[src/rtl/tmds_decoder_pkg.sv]
// Shared TMDS/TERC4 constants, FSM state encoding and small decode helpers
// for the HDMI receive-side channel decoder.
package tmds_decoder_pkg;

   // Control-period tokens, named by the {c1,c0} value they carry
   localparam logic [9:0] CTRL_TOK_00 = 10'b1101010100;
   localparam logic [9:0] CTRL_TOK_01 = 10'b0010101011;
   localparam logic [9:0] CTRL_TOK_10 = 10'b0101010100;
   localparam logic [9:0] CTRL_TOK_11 = 10'b1010101011;

   // Guard-band codes: channels 0/2 use GB_VID_CH02 for video guards;
   // GB_ALT is the channel-1 video guard and the channel-1/2 island guard
   localparam logic [9:0] GB_VID_CH02 = 10'b1011001100;
   localparam logic [9:0] GB_ALT      = 10'b0100110011;

   // TERC4 transmit table, entry n is the symbol sent for nibble n
   localparam logic [15:0][9:0] TERC4_TBL = {
      10'b1011000011,  // F
      10'b0101100011,  // E
      10'b1001110001,  // D
      10'b1010001110,  // C
      10'b1011000110,  // B
      10'b0110011100,  // A
      10'b0100111001,  // 9
      10'b1011001100,  // 8
      10'b0100111100,  // 7
      10'b0110001110,  // 6
      10'b0100011110,  // 5
      10'b0101110001,  // 4
      10'b1011100010,  // 3
      10'b1011100100,  // 2
      10'b1001100011,  // 1
      10'b1010011100   // 0
   };

   typedef enum logic [2:0] {
      ST_CTRL     = 3'd0,
      ST_VID_GB   = 3'd1,
      ST_VIDEO    = 3'd2,
      ST_DI_LEAD  = 3'd3,
      ST_ISLAND   = 3'd4,
      ST_DI_TRAIL = 3'd5
   } state_t;

   // Returns {hit, c1, c0}; hit=0 for anything that is not a control token
   function automatic logic [2:0] ctrl_decode(input logic [9:0] sym);
      logic [2:0] res;
      case (sym)
         CTRL_TOK_00: res = 3'b100;
         CTRL_TOK_01: res = 3'b101;
         CTRL_TOK_10: res = 3'b110;
         CTRL_TOK_11: res = 3'b111;
         default:     res = 3'b000;
      endcase
      return res;
   endfunction

   // TMDS video decode: undo optional inversion, then undo XOR/XNOR chain
   function automatic logic [7:0] video_decode(input logic [9:0] sym);
      logic [7:0] d;
      logic [7:0] p;
      d    = sym[9] ? ~sym[7:0] : sym[7:0];
      p[0] = d[0];
      for (int i = 1; i < 8; i++) begin
         p[i] = sym[8] ? (d[i] ^ d[i-1]) : ~(d[i] ^ d[i-1]);
      end
      return p;
   endfunction

endpackage

[src/rtl/tmds_decoder_terc4.sv]
// Combinational TERC4 lookup: 10-bit symbol -> {valid, nibble}.
// valid is low for any symbol that is not one of the 16 table entries.
module terc4_decode
   import tmds_decoder_pkg::*;
(
   input  logic [9:0] i_symbol,
   output logic       o_valid,
   output logic [3:0] o_nibble
);

   // Linear search of the 16-entry table; at most one entry can match
   always_comb begin
      o_valid  = 1'b0;
      o_nibble = 4'h0;
      for (int i = 0; i < 16; i++) begin
         if (i_symbol == TERC4_TBL[i]) begin
            o_valid  = 1'b1;
            o_nibble = 4'(i);
         end
      end
   end

endmodule

[src/rtl/tmds_decoder.sv]
// HDMI RX TMDS channel decoder. Stage 1 registers the aligned symbol,
// stage 2 classifies it against the current HDMI period and registers the
// decoded outputs. One instance per channel; CHANNEL selects guard rules.
module tmds_decoder
   import tmds_decoder_pkg::*;
#(
   parameter int CHANNEL = 0,
   parameter int ERR_W   = 16
) (
   input  logic             i_clk,
   input  logic             i_reset_n,
   input  logic [9:0]       i_tmds_symbol,
   input  logic             i_island_hint,
   output logic [7:0]       o_pixel_component,
   output logic [3:0]       o_aux_data,
   output logic             o_c0,
   output logic             o_c1,
   output logic             o_vde,
   output logic             o_ade,
   output logic             o_di_gb_det,
   output logic             o_symbol_err,
   output logic [ERR_W-1:0] o_err_count
);

   // Stage-1 symbol and a valid flag so the reset value of the symbol
   // register is never classified as a (bogus) received symbol
   logic [9:0]       r_sym;
   logic             r_s1_vld;

   state_t           r_state;
   state_t           w_state_nxt;
   logic             r_gb_cnt;
   logic             w_gb_cnt_nxt;

   logic             r_vde, r_ade, r_err;
   logic [7:0]       r_pix;
   logic [3:0]       r_aux;
   logic [1:0]       r_c;
   logic [ERR_W-1:0] r_err_cnt;

   logic             w_vde_nxt, w_ade_nxt, w_err_nxt;
   logic [7:0]       w_pix_nxt;
   logic [3:0]       w_aux_nxt;
   logic [1:0]       w_c_nxt;

   // Stage-2 classification of the stage-1 symbol
   logic [2:0]       w_ctrl;
   logic             w_ctrl_hit;
   logic [1:0]       w_ctrl_c;
   logic             w_terc_vld;
   logic [3:0]       w_terc_nib;
   logic [7:0]       w_pix_dec;
   logic             w_vid_gb;
   logic             w_isl_gb;
   logic             w_ctrl_vid_gb;
   logic             w_ctrl_isl_gb;

   assign w_ctrl     = ctrl_decode(r_sym);
   assign w_ctrl_hit = w_ctrl[2];
   assign w_ctrl_c   = w_ctrl[1:0];
   assign w_pix_dec  = video_decode(r_sym);

   terc4_decode u_terc4 (
      .i_symbol (r_sym),
      .o_valid  (w_terc_vld),
      .o_nibble (w_terc_nib)
   );

   // Channel 0 has no dedicated island guard code: its guard is any TERC4
   // nibble 11cc, which also carries hsync/vsync in the low bits
   assign w_vid_gb = (CHANNEL == 1) ? (r_sym == GB_ALT) : (r_sym == GB_VID_CH02);
   assign w_isl_gb = (CHANNEL == 0) ? (w_terc_vld && (w_terc_nib[3:2] == 2'b11))
                                    : (r_sym == GB_ALT);

   // Channel 1 uses one code for both guards; channel 2's guard detection
   // (island_hint) tells which period is starting
   assign w_ctrl_vid_gb = w_vid_gb && !((CHANNEL == 1) && i_island_hint);
   assign w_ctrl_isl_gb = w_isl_gb && ((CHANNEL != 1) || i_island_hint);

   // Stage 1: capture the incoming symbol
   always_ff @(posedge i_clk or negedge i_reset_n) begin
      if (!i_reset_n) begin
         r_sym    <= '0;
         r_s1_vld <= 1'b0;
      end else begin
         r_sym    <= i_tmds_symbol;
         r_s1_vld <= 1'b1;
      end
   end

   // FSM state register and guard-symbol counter
   always_ff @(posedge i_clk or negedge i_reset_n) begin
      if (!i_reset_n) begin
         r_state  <= ST_CTRL;
         r_gb_cnt <= 1'b0;
      end else begin
         r_state  <= w_state_nxt;
         r_gb_cnt <= w_gb_cnt_nxt;
      end
   end

   // Next-state logic; r_gb_cnt=1 means one guard symbol already seen
   always_comb begin
      w_state_nxt  = r_state;
      w_gb_cnt_nxt = r_gb_cnt;
      if (r_s1_vld) begin
         case (r_state)
            ST_CTRL: begin
               if (!w_ctrl_hit && w_ctrl_vid_gb) begin
                  w_state_nxt  = ST_VID_GB;
                  w_gb_cnt_nxt = 1'b1;
               end else if (!w_ctrl_hit && w_ctrl_isl_gb) begin
                  w_state_nxt  = ST_DI_LEAD;
                  w_gb_cnt_nxt = 1'b1;
               end
            end
            ST_VID_GB: begin
               if (w_vid_gb) begin
                  w_state_nxt  = r_gb_cnt ? ST_VIDEO : ST_VID_GB;
                  w_gb_cnt_nxt = ~r_gb_cnt;
               end else begin
                  w_state_nxt  = ST_CTRL;
                  w_gb_cnt_nxt = 1'b0;
               end
            end
            ST_VIDEO: begin
               if (w_ctrl_hit) w_state_nxt = ST_CTRL;
            end
            ST_DI_LEAD: begin
               if (w_isl_gb) begin
                  w_state_nxt  = r_gb_cnt ? ST_ISLAND : ST_DI_LEAD;
                  w_gb_cnt_nxt = ~r_gb_cnt;
               end else begin
                  w_state_nxt  = ST_CTRL;
                  w_gb_cnt_nxt = 1'b0;
               end
            end
            ST_ISLAND: begin
               if (CHANNEL != 0 && w_isl_gb) begin
                  w_state_nxt  = ST_DI_TRAIL;
                  w_gb_cnt_nxt = 1'b1;
               end else if (w_ctrl_hit) begin
                  w_state_nxt  = ST_CTRL;
               end
            end
            ST_DI_TRAIL: begin
               if (w_isl_gb && !r_gb_cnt) begin
                  w_gb_cnt_nxt = 1'b1;
               end else begin
                  w_state_nxt  = ST_CTRL;
                  w_gb_cnt_nxt = 1'b0;
               end
            end
            default: begin
               w_state_nxt  = ST_CTRL;
               w_gb_cnt_nxt = 1'b0;
            end
         endcase
      end
   end

   // Output decode per period; data outputs hold unless refreshed
   always_comb begin
      w_vde_nxt = 1'b0;
      w_ade_nxt = 1'b0;
      w_err_nxt = 1'b0;
      w_pix_nxt = r_pix;
      w_aux_nxt = r_aux;
      w_c_nxt   = r_c;
      if (r_s1_vld) begin
         case (r_state)
            ST_CTRL: begin
               if (w_ctrl_hit) begin
                  w_c_nxt = w_ctrl_c;
               end else if (w_ctrl_vid_gb) begin
                  w_c_nxt = r_c;
               end else if (w_ctrl_isl_gb) begin
                  if (CHANNEL == 0) w_c_nxt = w_terc_nib[1:0];
               end else begin
                  w_err_nxt = 1'b1;
               end
            end
            ST_VID_GB: begin
               if (!w_vid_gb) w_err_nxt = 1'b1;
            end
            ST_VIDEO: begin
               if (w_ctrl_hit) begin
                  w_c_nxt = w_ctrl_c;
               end else begin
                  w_vde_nxt = 1'b1;
                  w_pix_nxt = w_pix_dec;
               end
            end
            ST_DI_LEAD: begin
               if (!w_isl_gb)          w_err_nxt = 1'b1;
               else if (CHANNEL == 0)  w_c_nxt   = w_terc_nib[1:0];
            end
            ST_ISLAND: begin
               if (CHANNEL != 0 && w_isl_gb) begin
                  w_c_nxt = r_c;
               end else if (w_ctrl_hit) begin
                  // Channels 1/2 must see a trailer guard before control
                  w_c_nxt   = w_ctrl_c;
                  w_err_nxt = (CHANNEL != 0);
               end else if (w_terc_vld) begin
                  w_ade_nxt = 1'b1;
                  w_aux_nxt = w_terc_nib;
                  if (CHANNEL == 0) w_c_nxt = w_terc_nib[1:0];
               end else begin
                  w_err_nxt = 1'b1;
               end
            end
            ST_DI_TRAIL: begin
               if (!w_isl_gb) w_err_nxt = 1'b1;
            end
            default: w_err_nxt = 1'b0;
         endcase
      end
   end

   // Stage 2: register decoded outputs and the saturating error count
   always_ff @(posedge i_clk or negedge i_reset_n) begin
      if (!i_reset_n) begin
         r_vde     <= 1'b0;
         r_ade     <= 1'b0;
         r_err     <= 1'b0;
         r_pix     <= '0;
         r_aux     <= '0;
         r_c       <= '0;
         r_err_cnt <= '0;
      end else begin
         r_vde <= w_vde_nxt;
         r_ade <= w_ade_nxt;
         r_err <= w_err_nxt;
         r_pix <= w_pix_nxt;
         r_aux <= w_aux_nxt;
         r_c   <= w_c_nxt;
         if (w_err_nxt && (r_err_cnt != {ERR_W{1'b1}}))
            r_err_cnt <= r_err_cnt + {{(ERR_W-1){1'b0}}, 1'b1};
      end
   end

   assign o_pixel_component = r_pix;
   assign o_aux_data        = r_aux;
   assign o_c0              = r_c[0];
   assign o_c1              = r_c[1];
   assign o_vde             = r_vde;
   assign o_ade             = r_ade;
   assign o_symbol_err      = r_err;
   assign o_err_count       = r_err_cnt;
   assign o_di_gb_det       = (r_sym == GB_ALT);

endmodule

[config.mk]
export PLATFORM = ihp-sg13g2
export DESIGN_NAME = tmds_decoder
export DESIGN_NICKNAME = d
export VERILOG_FILES = /design/src/rtl/tmds_decoder_pkg.sv /design/src/rtl/tmds_decoder_terc4.sv /design/src/rtl/tmds_decoder.sv
export SDC_FILE = /design/constraint.sdc
export NUM_CORES = 1
export LEC_CHECK = 0
export BUFFER_PORTS_ARGS = -buffer_cell sg13g2_buf_2
export CORE_UTILIZATION = 50
export CTS_CLUSTER_DIAMETER = 200
export DETAILED_ROUTE_END_ITERATION = 16
export HOLD_SLACK_MARGIN = 0.02
export PLACE_DENSITY = 0.73
export SLEW_MARGIN = 0
export SYNTH_ARGS = -nofsm -noshare
export SYNTH_HDL_FRONTEND = slang
export SYNTH_HIERARCHICAL = 1
export SYNTH_SLANG_ARGS = --single-unit
[constraint.sdc]
create_clock -name i_clk -period 3.4 [get_ports i_clk]
set_input_delay 0.17 -clock i_clk [delete_from_list [all_inputs] [get_ports i_clk]]
set_output_delay 0.17 -clock i_clk [all_outputs]
set_load 0.05 [all_outputs]
==> implementation parameters, run 1 <==
Parameter                              Value

Floorplan
  Starting Density    between 50% and 60%
  Count of pins on the block boundary    47
  Die outline area    approximately 18000 µm²
  Die Span Y    135 µm
  Core region area    slightly below 10000 µm²
  Number of tap cells added at floorplan    0
  Die Width    roughly 130 µm
  Number of rows created at floorplan    26

GRT
  Largest net degree at the start of global routing    9
  Number of antenna violations at the first check in global routing    0
  Via count of the first global-routing pass    2367
  First-pass GRT wire length    around 14000 µm
  Total overflow reported by the global router    0
  Global Route Usage Sum    6.88%

Synthesis
  Largest cells by area after synthesis    sg13g2_dfrbpq_1, sg13g2_xnor2_1, sg13g2_nor3_1, sg13g2_o21ai_1, sg13g2_xor2_1
  Synthesis warning total    4
  Gate Count Post-Synth    301
  Share of Yosys cell area claimed by the top area cell type    between 40% and 50%
  Synth Cell Area    4970 µm²
  Number of flip-flops and latches in the synthesized netlist    48
  Proportion of synthesized chip area in sequential cells    47.3%
  Number of unique standard cell types used by synthesis    34
  Synthesized area divided by synthesized cell count    around 17 µm²
  Most common flop cell mapped by yosys    sg13g2_dfrbpq_1
  Synthesized net count    approximately 310
  Biggest area consumer among synthesized cells    sg13g2_dfrbpq_1

STA
  Total negative setup slack    0 ps
  Worst slew pin tran    around 420 ps
  Worst-case setup margin in the final layout    just under 900 ps
  Hold WS    between 150 and 200 ps
  Min cycle time layout    ~2500 ps
  Remaining max-slew budget at the tightest pin    roughly 83%
  Fin Clk Skew    around 6 ps
  Setup repair after global routing missed its margin    no
  Max-fanout violation count    0
  Final Hold Vio Count    0
  Crit share post-route    about three quarters
  Total count of max-transition violations in the final report    0
  Maximum frequency from static timing analysis    approximately 0.40 GHz
  Number of setup violations in the final report    0

Routing
  Routed length per placed instance    23.5 µm
  Vias after detailed routing    between 2000 and 2500
  Pre-Repair DR Iteration Count    4
  Number of vias per cell    6.33
  Post-detailed-route count of antenna-violating nets    0
  Total wire length    between 8000 and 9000 µm
  Violation count after the first detailed-route iteration    roughly 120
  DRC violation count after routing    0

Critical path
  Worst reg2reg endpoint    o_err_count[7]
  Worst reg2reg path startpoint    r_sym[6]
  Cells on worst reg2reg path    14
  Start-to-end type of the worst setup path    flip-flop to flip-flop
  Critical Path End Type    flip-flop
  Register-to-register path setup slack    880 ps
  Worst-path fanout max    7
  Worst setup SP type    flip-flop
  Data required, critical path    roughly 3500 ps
  Signal arrival time at the worst endpoint    about 2600 ps

Clock tree
  Clock root buffer    sg13g2_buf_4
  Number of buffers inserted by hold repair at cts    4
  CTS clock-pin slew for the worst setup and hold paths    around 50 ps
  Number of levels in the clock H-tree    3
  Largest buffer count on any clock path    2
  Number of buffers created by CTS    9
  Clock network latency to the later pin of the worst-skew pair    230 ps
  Post-CTS resize count    0
  Number of setup buffers added after CTS    0
  Clock sinks    48
  CTS tree    done

Power
  Clock network power share    12.7%
  Fraction of power spent switching nets    29.4%
  Worst voltage drop across the vdd grid    about 3.5 mV
  Net switching power    approximately 0.48 mW
  Areal power density over the cells    a little under 300 nW/µm²
  Sequential power share    between 50% and 60%
  Leakage component of the power    about 280 nW
  Power share of the combinational group    slightly below 30%
  Internal    about 1.2 mW

Worst hold path
  Worst hold path class    input pin to asynchronous set/reset pin

Run
  Max Cap Violations    0

Status
  Status    finished, final reports clean

Layout
  Ratio of cells with drive above 1 in the final layout    approximately 17%
  Number of fill cells    between 500 and 600
  Antenna cell count    0
  Leading cell type in the layout, fill and taps excluded    sg13g2_dfrbpq_1
  # nets final    approximately 390
  P&R area growth vs syn    14.1%
  Top library cells by usage in the layout, fill and taps aside    sg13g2_dfrbpq_1, sg13g2_buf_2, sg13g2_nor3_1, sg13g2_nand2_1, sg13g2_o21ai_1

Place
  Port-buffer cells    45
  Dpl hpwl    6820 µm
  Post-Place Setup Slack    around 930 ps
  Global placement routability congestion    just over 0.5
flip-flops by register name, indices dropped and copies added (netlist names):
register,cells
r_state,3
r_s1_vld,1
o_ade,1
o_pixel_component,8
o_vde,1
r_sym,10
o_symbol_err,1
o_aux_data,4
o_err_count,16
r_c,2
r_gb_cnt,1
layer usage:
layer / global-route usage [%] / vias up / wire (µm)
Metal2: 17.3 / 1070 / 4720
Metal3: 10.8 / 52 / 3810
Metal5: 0 / - / 0
Metal1: - / 1238 / -
Metal4: 0.130 / 0 / 250
metrics by stage:
step | area [µm²] | util [%] | total power, mW | std cells
2_1_floorplan | 4970 | - | 1.32 | 301
3_3_place_gp | 5380 | 55.1 | 1.43 | 354
3_5_place_dp | 5380 | 55.1 | 1.44 | 354
4_1_cts | 5570 | 57.1 | 1.65 | 367
5_1_grt | 5670 | 58.1 | 1.73 | 373
6_report | 5670 | 58.1 | 1.65 | 373
synthesized netlist by cell type (7+ instances only):
cell / instances
sg13g2_a21oi_1: 8
sg13g2_nand2_1: 22
sg13g2_nand3_1: 15
sg13g2_nor4_1: 11
sg13g2_nand4_1: 10
sg13g2_nor3_1: 25
sg13g2_xor2_1: 12
sg13g2_inv_1: 18
sg13g2_nor2_1: 10
sg13g2_nand2b_1: 13
sg13g2_and2_1: 8
sg13g2_dfrbpq_1: 48
sg13g2_xnor2_1: 16
sg13g2_mux2_1: 7
sg13g2_o21ai_1: 22
power by group through the flow:
stage          logic [mW]  clock network, mW  registers [mW]
6_report            0.476              0.209           0.963
5_1_grt             0.517              0.239           0.973
4_1_cts             0.473              0.217           0.963
3_5_place_dp        0.468                  0           0.972
3_3_place_gp        0.464                  0           0.969
2_1_floorplan       0.215                  0            1.10
cell type report:
| type | count | area [µm²] | area share (%) |
|---|---|---|---|
| Inverter | 18 | 98.0 | 1.73 |
| Clock buffer | 9 | 131 | 2.30 |
| Sequential cell | 48 | 2350 | 41.5 |
| Timing Repair Buffer | 75 | 717 | 12.6 |
| Multi-Input combinational cell | 222 | 2370 | 41.7 |
| Tie cell | 1 | 7.26 | 0.128 |
critical path, stage by stage, from the launching register on:
cell and delay [ps]:
sg13g2_dfrbpq_1 260, sg13g2_buf_1 210, sg13g2_nand2b_1 140, sg13g2_nor4_1 210, sg13g2_o21ai_1 130, sg13g2_and4_1 110
sg13g2_nand3_1 100, sg13g2_nand3_1 170, sg13g2_nor2_1 90, sg13g2_a221oi_1 50, sg13g2_a221oi_1 370, sg13g2_buf_1 220
sg13g2_buf_1 160, sg13g2_nor4_1 80, sg13g2_xor2_1 100
kinds of logic (layout without fill, tap and decap cells):
family	after synthesis	in the layout	share of synthesized area, %
AOI/OAI and AO/OA	45	45	9.34
other	1	1	0.146
muxes	7	7	2.56
buffers and inverters	30	102	4.89
and+or+nand+nor	142	142	27.6
xor gates and xnor gates	28	28	8.18
DFF	48	48	47.3
worst max path at each step:
stage                      end  startpoint  cells after the start
2_1_floorplan  o_err_count[14]    r_sym[5]                     11
3_3_place_gp    o_err_count[5]    r_sym[6]                     14
3_5_place_dp    o_err_count[7]    r_sym[6]                     14
4_1_cts         o_err_count[5]    r_sym[6]                     14
5_1_grt         o_err_count[7]    r_sym[6]                     14
6_report        o_err_count[7]    r_sym[6]                     14
No activity file was read; power rests on OpenSTA's default activity.
==> run 2, diff against run 1 <==
Settings changed: ABC_AREA from default to 1, PLACE_DENSITY 0.73 to 0.75.
Clock period 3.4 ns to 2.1 ns, I/O delays scaled along.
==> implementation parameters, run 2 <==
Parameter                              Value

Layout
  P&R area growth vs syn    15.8%
  Top library cells by usage in the layout, fill and taps aside    sg13g2_nand2_1, sg13g2_dfrbpq_1, sg13g2_nor2_1, sg13g2_buf_2, sg13g2_inv_1
  Summed area of non-filler cells in the final layout    roughly 6000 µm²
  Number of fill cells    542
  Share of the core filled with cells in the final layout    about three fifths
  Leading cell type in the layout, fill and taps excluded    sg13g2_nand2_1
  Number of cells in the finished layout apart from fillers    454
  Antenna cell count    0
  Max FFs per register    16
  # nets final    roughly 470
  Ratio of cells with drive above 1 in the final layout    a little under a quarter

Routing
  Post-detailed-route count of antenna-violating nets    0
  Pre-Repair DR Iteration Count    4
  Vias after detailed routing    between 2000 and 3000
  DRC violation count after routing    0
  Number of vias per cell    5.53
  Total wire length    ~9000 µm
  Routed length per placed instance    20.0 µm
  Violation count after the first detailed-route iteration    120

GRT
  Largest net degree at the start of global routing    9
  Number of antenna violations at the first check in global routing    0
  Global Route Usage Sum    under 10%
  First-pass GRT wire length    approximately 15000 µm
  Via count of the first global-routing pass    between 2000 and 3000
  Total overflow reported by the global router    0

Synthesis
  Most used standard cell by instance count after synthesis    sg13g2_nand2_1
  Number of flip-flops and latches in the synthesized netlist    48
  Biggest area consumer among synthesized cells    sg13g2_dfrbpq_1
  Synthesized area divided by synthesized cell count    about 14 µm²
  Proportion of synthesized chip area in sequential cells    a little under half
  Synthesis warning total    4
  Most common flop cell mapped by yosys    sg13g2_dfrbpq_1
  Share of Yosys cell area claimed by the top area cell type    a little under half
  Commonest cells in the synthesized netlist    sg13g2_nand2_1, sg13g2_dfrbpq_1, sg13g2_nor2_1
  Gate Count Post-Synth    roughly 370
  Number of unique standard cell types used by synthesis    30
  Synthesized net count    slightly below 400
  Largest cells by area after synthesis    sg13g2_dfrbpq_1, sg13g2_nand2_1, sg13g2_nor2_1, sg13g2_inv_1, sg13g2_nand3_1
  Synth Cell Area    5210 µm²

Critical path
  Signal arrival time at the worst endpoint    about 2000 ps
  Worst reg2reg path startpoint    o_err_count[0]
  Worst reg2reg endpoint    o_err_count[2]
  Start-to-end type of the worst setup path    flip-flop to flip-flop
  Critical Path End Type    flip-flop
  Worst-path fanout max    8
  Crit-path cells    nand2_2 > nor3_2 > nand4_1 > nor3_2 > nand3_1 > nor3_2 > nand3_1 > nand2_2 > buf_1 > nand2_1 > nand2_1
  Cells on worst reg2reg path    11
  Data required, critical path    2210 ps
  Register-to-register path setup slack    about 210 ps
  Slowest CP cell    sg13g2_dfrbpq_1
  Worst setup SP type    flip-flop
  CP dominant cell by count    sg13g2_nor3_2
  Critical path's largest stage delay    240 ps

STA
  Setup repair after global routing missed its margin    no
  Worst slew pin tran    about 270 ps
  Final Hold Vio Count    0
  Total negative setup slack    0 ps
  Maximum frequency from static timing analysis    approximately 0.53 GHz
  Total count of max-transition violations in the final report    0
  Fin Clk Skew    roughly 8.5 ps
  Number of setup violations in the final report    0
  Crit share post-route    about 90%
  Hold WS    76.0 ps
  Min cycle time layout    between 1500 and 2000 ps
  Max-fanout violation count    0
  Worst-case setup margin in the final layout    between 200 and 250 ps
  Remaining max-slew budget at the tightest pin    slightly below 90%

Clock tree
  Clock root buffer    sg13g2_buf_4
  Number of buffers created by CTS    9
  CTS tree    done
  Largest buffer count on any clock path    2
  Number of setup buffers added after CTS    0
  Clock network latency to the later pin of the worst-skew pair    between 200 and 250 ps
  CTS clock-pin slew for the worst setup and hold paths    50 ps
  Clock sinks    between 40 and 50
  Number of levels in the clock H-tree    3

Place
  Area after DPL    5730 µm²
  Cell total after placement    about 440
  Global placement routability congestion    about 0.51
  Post-Place Setup Slack    roughly 200 ps
  Dpl hpwl    approximately 7200 µm
  Port-buffer cells    45

Floorplan
  Die Width    around 140 µm
  Number of tap cells added at floorplan    0
  Die outline area    ~19000 µm²
  Starting Density    52.1%
  Count of pins on the block boundary    47
  Number of rows created at floorplan    26
  Core region area    between 10000 and 15000 µm²
  Die Span Y    137 µm

Power
  Worst voltage drop across the vdd grid    7.63 mV
  Leakage component of the power    approximately 280 nW
  Areal power density over the cells    448 nW/µm²
  Power Total    2.70 mW

Worst hold path
  Worst hold path class    input pin to asynchronous set/reset pin

Status
  Status    finished, final reports clean

Run
  Max Cap Violations    0
run 2: cell type report:
type	count	area [µm²]	share of cell area, %
tie	1	7.26	0.120
timing repair buffer	78	748	12.4
inverter	51	294	4.87
clock buffer	9	131	2.17
multi-input combinational	267	2500	41.5
sequential	48	2350	39.0
run 2: worst max-delay path: cells and delay by family (launching register included):
family                 cells  cell delay (ps)
buffers and inverters      1              190
DFF                        1              240
and+or+nand+nor           10             1330
run 2: how the worst max path moves through the flow:
stage / slack (ps) / startpoint / to / cells after the start
global placement: 260 / r_sym[2] / o_err_count[0] / 16
CTS: 190 / r_sym[2] / o_err_count[2] / 14
global route: 30 / o_err_count[0] / o_err_count[2] / 11
detailed placement: 200 / r_sym[2] / o_err_count[9] / 14
finish: 210 / o_err_count[0] / o_err_count[2] / 11
floorplan: 190 / o_err_count[0] / o_err_count[4] / 11
run 2: cell families (layout without fill, tap and decap cells):
logic type	after synthesis	in the layout	synth area share, %
compound gates	33	33	5.85
xor+xnor	19	19	5.29
buf+inv	57	138	6.83
flops	48	48	45.1
mux	4	4	1.39
other cells	1	1	0.139
simple gates	211	211	35.4
run 2: what timing repair did:
action                     in CTS  in global routing
setup endpoints to repair       0                  6
hold endpoints to repair       10                  0
hold buffers                   10                  0
gates resized for setup         0                  1
run 2: routing by layer:
layer	GRT usage, %	share of wire [%]	vias up	wire length [µm]
Metal5	0	0.22	-	20
Metal4	0	2.4	2	214
Metal3	10.5	43	45	3880
Metal2	17.5	55	1083	4950
Metal1	-	-	1380	-
run 2: report_power, final:
part / switching (mW) / total (mW) / internal [mW]
Clock: 0.188 / 0.346 / 0.158
Combinational: 0.552 / 0.809 / 0.257
Sequential: 0.0841 / 1.55 / 1.46
Total: 0.825 / 2.70 / 1.88
==> run 3, diff against run 2 <==
--- a/config.mk
+++ b/config.mk
@@ -9,2 +9,3 @@
 export BUFFER_PORTS_ARGS = -buffer_cell sg13g2_buf_2
+export CORE_ASPECT_RATIO = 0.8
 export CORE_UTILIZATION = 50
@@ -13,3 +14,3 @@
 export HOLD_SLACK_MARGIN = 0.02
-export PLACE_DENSITY = 0.75
+export PLACE_DENSITY = 0.72
 export SLEW_MARGIN = 0
==> constraint.sdc (replaced) <==
create_clock -name i_clk -period 1.8 [get_ports i_clk]
set_input_delay 0.36 -clock i_clk [delete_from_list [all_inputs] [get_ports i_clk]]
set_output_delay 0.36 -clock i_clk [all_outputs]
set_load 0.05 [all_outputs]
==> implementation parameters, run 3 (synthesis gave the netlist of run 2 again) <==
Parameter                              Value

Status
  Status    finished, final reports clean

Power
  Worst voltage drop across the vdd grid    7.59 mV
  Clock network power share    14.0%
  Leakage component of the power    264 nW
  Areal power density over the cells    roughly 530 nW/µm²
  Internal    2.25 mW
  Net switching power    just under 1 mW
  Sequential power share    between 50% and 60%
  Power share of the combinational group    between 30% and 40%
  Fraction of power spent switching nets    30.5%
  Power Total    approximately 3.2 mW

Critical path
  Start-to-end type of the worst setup path    flip-flop to flip-flop
  Slowest CP cell    sg13g2_dfrbpq_2
  Critical Path End Type    flip-flop
  Worst reg2reg endpoint    r_state[2]
  Critical path's largest stage delay    ~250 ps
  Crit-path cells    nand2_1 > inv_1 > nand2_1 > nor3_1 > nor2_1 > nand2_1 > nor2_1 > nand2_1 > nand3_1 > inv_1 > buf_2 > nand3_1 > nand4_1 > buf_2 > nand2_1 > o21ai_1
  First element of the critical path    r_sym[1]
  CP dominant cell by count    sg13g2_nand2_1
  Register-to-register path setup slack    about 150 ps
  Worst-path fanout max    8
  Data required, critical path    1900 ps
  Signal arrival time at the worst endpoint    1750 ps
  Worst setup SP type    flip-flop
  Endpoint of the worst setup timing path    r_state[2]
  Cells on worst reg2reg path    16
  Worst reg2reg path startpoint    r_sym[1]

GRT
  Via count of the first global-routing pass    about 2600
  First-pass GRT wire length    14700 µm
  Largest net degree at the start of global routing    9
  Number of antenna violations at the first check in global routing    0
  Global Route Usage Sum    6.69%
  Total overflow reported by the global router    0

Floorplan
  Die outline area    around 19000 µm²
  Count of pins on the block boundary    47
  Number of tap cells added at floorplan    0
  Starting Density    between 50% and 60%
  Number of rows created at floorplan    23
  Core region area    9890 µm²
  Die Width    149 µm
  Die Span Y    around 130 µm

STA
  Fin Clk Skew    6.85 ps
  Total count of max-transition violations in the final report    0
  Final Hold Vio Count    0
  Maximum frequency from static timing analysis    0.605 GHz
  Setup repair after global routing missed its margin    no
  Crit share post-route    between 90% and 100%
  Remaining max-slew budget at the tightest pin    between 90% and 100%
  Min cycle time layout    1650 ps
  Worst-case setup margin in the final layout    ~150 ps
  Total negative setup slack    0 ps
  Number of setup violations in the final report    0
  Max-fanout violation count    0
  Worst slew pin tran    around 210 ps

Routing
  DRC violation count after routing    0
  Routed Metal3 length    roughly 4400 µm
  Total wire length    around 9000 µm
  Vias after detailed routing    ~2500
  Number of vias per cell    5.47
  Pre-Repair DR Iteration Count    4
  Violation count after the first detailed-route iteration    between 100 and 150
  Post-detailed-route count of antenna-violating nets    0
  Routed length per placed instance    about 20 µm
  Wire length on Metal2    around 4400 µm
  Metal4 layer wire length in the routed design    approximately 150 µm

Layout
  Summed area of non-filler cells in the final layout    slightly above 6000 µm²
  P&R area growth vs syn    16.7%
  Top library cells by usage in the layout, fill and taps aside    sg13g2_nand2_1, sg13g2_buf_2, sg13g2_inv_1, sg13g2_nor2_1, sg13g2_dfrbpq_1
  Footprint of the multi-input gates    roughly 2500 µm²
  Leading cell type in the layout, fill and taps excluded    sg13g2_nand2_1
  Ratio of cells with drive above 1 in the final layout    between 20% and 30%
  Antenna cell count    0
  Max FFs per register    16
  Sequential cell area    roughly 2400 µm²
  # nets final    approximately 470
  Number of fill cells    between 500 and 600

Place
  Post-Place Setup Slack    between 15 and 20 ps
  Port-buffer cells    45
  Dpl hpwl    7180 µm
  Global placement routability congestion    around 0.5
  Area after DPL    about 5800 µm²

Worst hold path
  Worst hold path class    input pin to flip-flop
  Hold path depth    1

Clock tree
  CTS tree    done
  Clock sinks    48
  CTS clock-pin slew for the worst setup and hold paths    around 50 ps
  Clock network latency to the later pin of the worst-skew pair    approximately 230 ps
  Clock root buffer    sg13g2_buf_4
  Largest buffer count on any clock path    2
  Number of buffers created by CTS    9
  Number of levels in the clock H-tree    3

Run
  Max Cap Violations    0
==> run 3: cell count changes in the layout (fill, tap and decap cells not counted), sizes merged <==
cell / delta
buf: +16
dlygate4sd3: -10
==> run 3: metrics by stage <==
| step | std cells | util (%) | hold slack [ps] |
|---|---|---|---|
| global placement | 440 | 58.6 | 286 |
| floorplan | 373 | - | 278 |
| finish | 460 | 61.5 | 212 |
| global route | 460 | 61.5 | 182 |
| CTS | 455 | 60.4 | 198 |
| detailed placement | 440 | 58.6 | 292 |
==> run 3: worst max-delay path, delay by kind of cell, from the launching register on <==
family,cells,cell delay [ps]
flops,1,250
buf+inv,4,320
simple gates,11,900
compound gates,1,50
==> run 3: what timing repair did <==
action,4_1_cts,5_1_grt
gates resized for setup,0,24
hold buffers,0,0
setup buffers,0,5
endpoints found under the setup margin,0,28
==> run 3: cell type report <==
| class | count | share of cell area (%) |
|---|---|---|
| tie | 1 | 0.119 |
| multi-input combinational | 267 | 41.6 |
| inverter | 51 | 4.84 |
| timing repair buffer | 78 | 11.5 |
| clock buffer | 15 | 2.87 |
| sequential | 48 | 39.1 |
==> run 3: worst min path at each step <==
stage,from,end,slack [ps]
6_report,i_tmds_symbol[4],r_sym[4],210
5_1_grt,i_tmds_symbol[7],r_sym[7],180
4_1_cts,i_tmds_symbol[3],r_sym[3],200
3_5_place_dp,o_pixel_component[2],o_pixel_component[2],290
3_3_place_gp,r_c[0],r_c[0],290
2_1_floorplan,r_gb_cnt,r_gb_cnt,280
==> run 3: power groups by stage <==
stage	Combinational, mW	Clock, mW	Sequential (mW)
global route	1.07	0.500	1.83
global placement	0.951	0	1.83
CTS	0.971	0.467	1.81
floorplan	0.422	0	2.07
detailed placement	0.964	0	1.83
finish	0.974	0.453	1.81
==> run 3: layer usage <==
layer / track usage, % / vias to the layer above / part of all wire (%)
Metal5: 0 / - / 0.14
Metal2: 14.9 / 1088 / 49
Metal4: 0 / 3 / 1.7
Metal1: - / 1387 / -
Metal3: 12.1 / 40 / 49
